<file path="src/rtl/pc_pkg.sv">
// Shared types and default sizes for the PC / return-address-stack unit.
// Imported by pc_stack_unit and ras_stack.
package pc_pkg;

   localparam int ADDR_W_DEF    = 9;
   localparam int RAS_DEPTH_DEF = 4;
   localparam int OFF_W_DEF     = 6;

   typedef enum logic [2:0] {
      START,
      STALL,
      RET,
      CALL,
      BRANCH,
      INCR
   } pc_action_e;

endpackage

</file>
<file path="src/rtl/ras_stack.sv">
// Circular return-address stack: a push onto a full stack overwrites
// the oldest entry and the count saturates at DEPTH.
module ras_stack #(
   parameter int DEPTH = 4,
   parameter int W     = 9,
   parameter int CW    = $clog2(DEPTH + 1)
) (
   input  logic          clk,
   input  logic          rst_n,
   input  logic          clear,
   input  logic          push,
   input  logic          pop,
   input  logic [W-1:0]  push_data,
   output logic [W-1:0]  top,
   output logic [CW-1:0] count
);

   localparam int PW = (DEPTH > 1) ? $clog2(DEPTH) : 1;
   localparam logic [PW-1:0] LAST = PW'(DEPTH - 1);
   localparam logic [CW-1:0] FULL = CW'(DEPTH);

   logic [W-1:0]  mem [DEPTH];
   logic [PW-1:0] wp;
   logic [PW-1:0] wp_inc;
   logic [PW-1:0] wp_dec;

   // Wrap the write pointer explicitly so non-power-of-two depths work.
   always_comb begin
      wp_inc = (wp == LAST) ? '0 : wp + 1'b1;
      wp_dec = (wp == '0) ? LAST : wp - 1'b1;
      top    = mem[wp_dec];
   end

   // Pointer, occupancy and entry storage.
   always_ff @(posedge clk or negedge rst_n) begin
      if (!rst_n) begin
         wp    <= '0;
         count <= '0;
         for (int i = 0; i < DEPTH; i++) mem[i] <= '0;
      end else if (clear) begin
         wp    <= '0;
         count <= '0;
      end else if (push) begin
         mem[wp] <= push_data;
         wp      <= wp_inc;
         if (count != FULL) count <= count + 1'b1;
      end else if (pop && count != '0) begin
         wp    <= wp_dec;
         count <= count - 1'b1;
      end
   end

endmodule

</file>
<file path="src/rtl/pc_stack_unit.sv">
// Program counter with branch/call/return and a circular return stack.
// Define PC_STACK_CHK_EN to add the sticky ras_err overflow/underflow flag.
module pc_stack_unit
   import pc_pkg::*;
#(
   parameter int ADDR_W    = ADDR_W_DEF,
   parameter int RAS_DEPTH = RAS_DEPTH_DEF,
   parameter int OFF_W     = OFF_W_DEF
) (
   input  logic                           clk,
   input  logic                           rst_n,
   input  logic                           start,
   input  logic [ADDR_W-1:0]              start_addr,
   input  logic                           stall,
   input  logic                           branch,
   input  logic                           taken,
   input  logic                           rel,
   input  logic [ADDR_W-1:0]              abs_target,
   input  logic [OFF_W-1:0]               offset,
   input  logic                           call,
   input  logic                           ret,
   output logic [ADDR_W-1:0]              pc_out,
   output logic [$clog2(RAS_DEPTH+1)-1:0] ras_count,
   output logic                           ras_empty,
   output logic                           ras_full
`ifdef PC_STACK_CHK_EN
   ,
   output logic                           ras_err
`endif
);

   localparam int CW = $clog2(RAS_DEPTH + 1);

   pc_action_e        act;
   logic [ADDR_W-1:0] pc_inc;
   logic [ADDR_W-1:0] pc_rel;
   logic [ADDR_W-1:0] pc_next;
   logic [ADDR_W-1:0] ras_top;
   logic              push;
   logic              pop;

   assign ras_empty = (ras_count == '0);
   assign ras_full  = (ras_count == CW'(RAS_DEPTH));

   // Pick the single winning action and the next PC.
   always_comb begin
      act     = INCR;
      pc_inc  = pc_out + 1'b1;
      pc_rel  = pc_out +
                {{(ADDR_W-OFF_W){offset[OFF_W-1]}}, offset};
      pc_next = pc_inc;
      if (start)                act = START;
      else if (stall)           act = STALL;
      else if (ret)             act = RET;
      else if (call)            act = CALL;
      else if (branch && taken) act = BRANCH;
      unique case (act)
         START:   pc_next = start_addr;
         STALL:   pc_next = pc_out;
         RET:     pc_next = ras_empty ? pc_inc : ras_top;
         CALL:    pc_next = abs_target;
         BRANCH:  pc_next = rel ? pc_rel : abs_target;
         default: pc_next = pc_inc;
      endcase
      push = (act == CALL);
      pop  = (act == RET);
   end

   // Registered program counter.
   always_ff @(posedge clk or negedge rst_n) begin
      if (!rst_n) pc_out <= '0;
      else        pc_out <= pc_next;
   end

   ras_stack #(
      .DEPTH (RAS_DEPTH),
      .W     (ADDR_W),
      .CW    (CW)
   ) u_ras (
      .clk       (clk),
      .rst_n     (rst_n),
      .clear     (act == START),
      .push      (push),
      .pop       (pop),
      .push_data (pc_inc),
      .top       (ras_top),
      .count     (ras_count)
   );

`ifdef PC_STACK_CHK_EN
   // Sticky error on pushing into a full stack or popping an empty one.
   always_ff @(posedge clk or negedge rst_n) begin
      if (!rst_n)
         ras_err <= 1'b0;
      else if (act == START)
         ras_err <= 1'b0;
      else if ((push && ras_full) || (pop && ras_empty))
         ras_err <= 1'b1;
   end
`endif

endmodule
</file>
<file path="config.mk">
export PLATFORM = asap7
export DESIGN_NAME = pc_stack_unit
export DESIGN_NICKNAME = d
export VERILOG_FILES = /design/src/rtl/pc_pkg.sv /design/src/rtl/ras_stack.sv /design/src/rtl/pc_stack_unit.sv
export SDC_FILE = /design/constraint.sdc
export NUM_CORES = 1
export LEC_CHECK = 0
export ABC_AREA = 1
export CAP_MARGIN = 20
export CORE_ASPECT_RATIO = 0.7
export CORE_MARGIN = 2
export CORE_UTILIZATION = 50
export CORNER = TC
export CTS_BUF_LIST = BUFx4_ASAP7_75t_R BUFx8_ASAP7_75t_R
export DETAILED_ROUTE_END_ITERATION = 16
export DONT_BUFFER_PORTS = 1
export GPL_ROUTABILITY_DRIVEN = 0
export HOLD_SLACK_MARGIN = 3.0
export PLACE_DENSITY_LB_ADDON = 0.3
export SLEW_MARGIN = 15
export SYNTH_ARGS = -nofsm -noshare
export SYNTH_HDL_FRONTEND = slang
export SYNTH_SLANG_ARGS = --single-unit
</file>
<file path="constraint.sdc">
# times in ps, capacitances in fF
create_clock -name clk -period 390 [get_ports clk]
set_input_delay 19.5 -clock clk [delete_from_list [all_inputs] [get_ports clk]]
set_output_delay 19.5 -clock clk [all_outputs]
set_load 1 [all_outputs]
</file>
==> results of run 1 <==
==> worst paths after layout <==
kind	startpoint	endpoint	slack, ps	cells past startpoint
setup / recovery	pc_out[0]	pc_out[6]	45	14
hold / removal	rst_n	pc_out[2]	-2	1
setup reg to reg	pc_out[0]	pc_out[6]	45	14
hold reg to reg	u_ras.mem[33]	u_ras.mem[33]	69	2
max in group asynchronous	rst_n	pc_out[8]	338	1
min in group clk	start_addr[4]	pc_out[4]	4	5
==> worst max-delay path, cell delays in order, from the launching register on <==
cell and delay [ps]:
DFFASRHQNx1 72, INVx3 18, NAND2x1 13, INVx1 14
FAx1 24, INVx1 17, NAND2x1 12, AOI21x1 23
INVx1 15, OAI21x1 15, XNOR2x2 36, AO21x1 21
BUFx2 20, AOI21x1 11, BUFx2 19
==> layer usage <==
metal	up-vias	wire length, microns	GRT usage (%)
M1	1481	-	-
M2	2219	489	17.20
M3	294	532	12.39
M4	32	177	3.072
M5	0	49	2.058
M6	0	0	0
M7	-	0	0
==> power by group through the flow <==
stage / Clock [mW] / Combinational, mW / Sequential (mW)
floorplan: 0 / 0.338 / 0.288
global placement: 0 / 0.354 / 0.301
detailed placement: 0 / 0.356 / 0.302
CTS: 0.0816 / 0.369 / 0.297
global route: 0.0863 / 0.388 / 0.301
finish: 0.0807 / 0.371 / 0.297
==> sequential cells by signal, indices dropped and copies added, names as in the netlist <==
name / cells
u_ras.mem: 36
pc_out: 9
u_ras.count: 3
u_ras.wp: 2
==> layout make-up <==
cell class              count  area [sq um]  area share [%]
clock inverters             2        0.1604          0.2639
tie cells                  50         2.187           3.598
flip-flops and latches     50         18.95           31.18
repair buffers             31         2.318           3.814
multi-input cells         290         31.54           51.88
well taps                  64         1.866           3.070
clock buffers               6        0.6124           1.007
inverters                  68         3.149           5.181
==> Yosys cell counts (all sizes together) (2+ instances only) <==
cell type	instances	area share, %
AND2	12	1.9
DFFASRHQN	50	34
XNOR2	8	2.4
INV	68	5.7
AOI221	5	1.8
AND4	2	0.37
AND3	21	3.6
AOI211	4	1.3
AO221	3	0.79
NAND2	21	3.4
BUF	18	3.2
OR3	10	1.6
OA211	2	0.42
AOI21	17	3.6
OAI21	22	4.6
OA21	9	1.7
AO22	8	1.9
OAI22	3	0.79
AOI22	3	0.79
XOR2	15	4.3
AO21	56	8.8
NOR2	62	10
NAND3	3	1.1
NOR3	2	0.82
==> cell families (layout without fill, tap and decap cells) <==
| logic type | Yosys count | count (layout) |
|---|---|---|
| AO/OA/AOI/OAI | 132 | 132 |
| XOR/XNOR | 23 | 23 |
| adder cells (fa/ha/maj) | 1 | 1 |
| buffers and inverters | 86 | 107 |
| flip-flops | 50 | 50 |
| other | 1 | 50 |
| AND/OR/NAND/NOR | 134 | 134 |
==> stage by stage <==
| stage | area (sq um) | power (mW) | util [%] |
|---|---|---|---|
| after floorplan | 57.58 | 0.6263 | - |
| after global placement | 58.04 | 0.6543 | 53.62 |
| after detailed placement | 58.04 | 0.6580 | 53.62 |
| after CTS | 60.78 | 0.7478 | 56.16 |
| after global routing | 60.78 | 0.7753 | 56.16 |
| final | 60.78 | 0.7485 | 56.16 |
==> timing repair <==
item | CTS | global route
endpoints found under the hold margin | 62 | 0
endpoints found under the setup margin | 0 | 0
hold buffers | 27 | 0
==> run_results.csv, run 1 <==
group,metric,value,unit
critical_path,critical_path_class,"reg -> reg",
logic_synthesis,ys_types,40,
final_layout,final_common_cell,"INVx1",
pwr,seq_power_share,39.7,%
sta,max_slew_margin,27.65,%
place,place_inst,526,
die,die_y,12.81,microns
die,num_rows,32,
die,start_util,51.21,%
pwr,p_leak,38.15,nW
clocking,cts.sinks,50,
final_layout,antenna_cells,0,
final_layout,fillers,585,
sta,fin_crit,345.0,ps
clocking,clock-root-buffer,"BUFx4",
sta,finalSetupViolCount,0,
clocking,postCtsSetupRepairBufs,0,
sta,hold_viol_final,9,
route,dr.first_iter.drc_count,98,
grt,globalRouteTotalUtil,7.079,%
grt,grt_max_degree,51,
clocking,cts_made_buffers,5,
logic_synthesis,synth_compound_gate_area_share,26.49,%
route,antenna_left,0,
logic_synthesis,ys_ff_latch,50,
place,dpl.hpwl,950.2,microns
sta,max_freq,2.898,GHz
clocking,cts_resized,0,
final_layout,layout_common_cells,"58 x INVx1, 56 x NOR2x1, 56 x AO21x1",
grt,grt-ovfl-total,0,
pwr,ir_drop,0.002980,V
sta,slew_violations,0,
pwr,p_comb_share,49.5,%
sta,fin_crit_sh,88.47,%
critical_path,crit_fanout,4,
sta,tightestPinTransition,231.5,ps
final_layout,instances_no_fill,561,
outcome,violations,"negative hold slack",
route,first_pass_iters,4,
outcome,status,"complete, but fails checks",
critical_path,crit_arrival,391,ps
route,via_count,4026,
min_path,hold_class,"in -> async",
logic_synthesis,synth_comb_area_leader,"compound AO/OA/AOI/OAI gates",
clocking,clk_latency,59,ps
die,die-area,212.4,sq um
logic_synthesis,yosys.area_share.simple,23.30,%
logic_synthesis,yosys.area_share.adder,0.3682,%
pwr,p_switching,0.3069,mW
logic_synthesis,async_flop_share,100.0,%
place,place_ws,82.64,ps
route,wl,1.248,mm
critical_path,worstPathRequired,436,ps
route,routed_via_density,7.176,
critical_path,crit_path_end_kind,"flop",
grt,grt_pass1_wl,1.935,mm
clocking,cts_max_path_buffers,2,
route,drc_errors,0,
logic_synthesis,yosys_warnings,1,
logic_synthesis,ys_seq_area_share,34.19,%
die,core,108.2,sq um
logic_synthesis,syn-cell-area,55.43,sq um
critical_path,startpoint_type,"flop",
final_layout,area_delta_synth_final,9.653,%
clocking,clk_pin_slew_worst_paths,28,ps
logic_synthesis,ys.flop_type,"DFFASRHQNx1",
die,num_io_pins,47,
sta,tns,0,ps
sta,setup_ws,44.96,ps
clocking,htree_levels,2,
sta,hold_ws,-1.539,ps
final_layout,nNetsFinal,530,
final_layout,drive_gt1_share,20.93,%
clocking,cts_tree,"built",
logic_synthesis,syn_avg_cell_area,0.1298,sq um
place,io_buffers,0,
grt,grt_pass1_vias,3623,
sta,rsz0062_at_grt,"no",
route,post_drt_wl_per_cell,2.225,microns
die,die_width,16.58,microns
logic_synthesis,syn-instance-count,427,
pwr,intPower,0.4416,mW
pwr,clkPwrFrac,10.8,%
sta,fin_skew,4.090,ps
pwr,p_per_area,12310,nW/um^2
pwr,sw_frac_of_total,41.00,%
logic_synthesis,synthXorXnorAreaFrac,6.733,%
run,drv_cap,0,
Power figures use the tool's default switching activity.
==> run 2, diff against run 1 <==
BUFFER_PORTS_ARGS = -buffer_cell BUFx2_ASAP7_75t_R   (was unset)
DONT_BUFFER_PORTS = unset   (was 1)
==> run_results.csv, run 2 (synthesis results as in run 1) <==
group,metric,value,unit
outcome,status,"completed",
die,num_io_pins,47,
route,post_drt_wl_per_cell,2.066,microns
run,drv_cap,0,
sta,max_freq,3.224,GHz
critical_path,critPathSlowestCell,"DFFASRHQNx1",
final_layout,largest_reg_flops,36,
clocking,clk_pin_slew_worst_paths,29,ps
sta,tns,0,ps
sta,tightestPinTransition,232.4,ps
route,drc_errors,0,
final_layout,largest_register,"u_ras.mem",
critical_path,cp_slowest_stage_delay,98,ps
critical_path,crit_chain,"NOR2x1 -> INVx1 -> OA211x2 -> OAI21x1 -> AOI21x1 -> AOI21x1 -> BUFx2",
final_layout,reg.largest.list,"u_ras.mem (36), pc_out (9), u_ras.count (3)",
critical_path,critical_path_class,"reg -> reg",
critical_path,worstPathRequired,434,ps
die,start_util,51.21,%
final_layout,nNetsFinal,558,
sta,max_slew_margin,27.39,%
critical_path,crit_arrival,354,ps
final_layout,final_common_cell,"INVx1",
route,first_pass_iters,3,
route,routed_via_density,7.041,
sta,fin_crit_sh,79.53,%
die,die-area,212.4,sq um
route,antenna_left,0,
clocking,cts_tree,"built",
grt,grt_max_degree,51,
final_layout,antenna_cells,0,
final_layout,seqCellArea,18.95,sq um
route,via_count,4147,
clocking,clock-root-buffer,"BUFx4",
clocking,postCtsSetupRepairBufs,0,
die,die_y,12.81,microns
final_layout,area_delta_synth_final,13.31,%
sta,rsz0062_at_grt,"no",
critical_path,crit_path_end_kind,"flop",
grt,grt_pass1_vias,3750,
clocking,cts.sinks,50,
min_path,hold_class,"in -> reg",
critical_path,crit_top_cell,"AOI21x1",
final_layout,multi_input_area,31.54,sq um
route,dr.first_iter.drc_count,76,
pwr,p_leak,39.71,nW
critical_path,startpoint_type,"flop",
clocking,htree_levels,2,
sta,fin_skew,3.867,ps
place,io_buffers,46,
grt,grt-ovfl-total,0,
die,core,108.2,sq um
sta,fin_crit,310.1,ps
min_path,worst_hold_startpoint,"start_addr[4]",
sta,slew_violations,0,
critical_path,crit_fanout,10,
critical_path,critPathLaunch,"u_ras.wp[1]",
sta,hold_ws,6.460,ps
final_layout,fillers,602,
final_layout,instances_no_fill,589,
pwr,p_per_area,12170,nW/um^2
clocking,cts_max_path_buffers,2,
critical_path,rr_startpoint,"u_ras.wp[1]",
final_layout,drive_gt1_share,25.14,%
place,dpl.hpwl,953.3,microns
route,wl,1.217,mm
clocking,cts_made_buffers,5,
grt,globalRouteTotalUtil,6.977,%
clocking,clk_latency,59,ps
pwr,ir_drop,0.002956,V
grt,grt_pass1_wl,1.940,mm
place,place_inst,572,
final_layout,fin_util,58.03,%
sta,finalSetupViolCount,0,
die,die_width,16.58,microns
die,num_rows,32,
sta,hold_viol_final,0,
final_layout,layout_common_cells,"58 x INVx1, 56 x NOR2x1, 56 x AO21x1",
-- run 2: cell count changes in the layout (fill, tap and decap cells not counted) --
cell and change:
BUFx2 +28, BUFx4 -1, INVx2 +1, INVx3 -1, INVx5 +1
-- run 2: where the power goes --
| part | total (mW) | switching (mW) | internal, mW |
|---|---|---|---|
| Sequential | 0.297 | 0.0583 | 0.239 |
| Combinational | 0.387 | 0.204 | 0.183 |
| Clock | 0.0798 | 0.0528 | 0.0270 |
-- run 2: repair_timing --
item                      CTS  global route
hold endpoints to repair    9             0
hold buffers                9             0
gates resized for setup     0             0
-- run 2: worst paths after layout --
path,end,slack (ps),cells after the start
min,pc_out[4],6,5
max reg2reg,pc_out[7],80,7
min in group asynchronous,pc_out[1],10,2
min reg2reg,u_ras.mem[6],68,2
max,pc_out[7],80,7
max in group asynchronous,u_ras.wp[1],325,2
-- run 2: routing by layer --
metal | GRT usage [%] | wire, microns
M2 | 17.65 | 528
M3 | 12.56 | 527
M4 | 2.309 | 130
M5 | 1.481 | 31
M6 | 0 | 0
M7 | 0 | 0
-- run 2: critical path: cells and delay by family (launching register included) --
kind,cells,cell delay (ps)
DFF,1,98
and+or+nand+nor,1,55
buffers and inverters,2,53
AOI/OAI and AO/OA,4,86
-- run 2: final cells by class --
class                   count  area share [%]
clock buffers               5          0.8124
clock inverters             3          0.3946
inverters                  68           5.014
multi-input cells         290           50.21
flip-flops and latches     50           30.18
well taps                  64           2.971
tie cells                  50           3.482
repair buffers             59           6.941
-- run 2: per-stage QoR --
stage          total power [mW]  cell area, sq um  setup WS (ps)
2_1_floorplan            0.6263             57.58          81.56
3_3_place_gp             0.6799             61.40          90.30
3_5_place_dp             0.6841             61.40          83.80
4_1_cts                  0.7643             62.81          82.48
5_1_grt                  0.7925             62.81          71.66
6_report                 0.7642             62.81          79.85
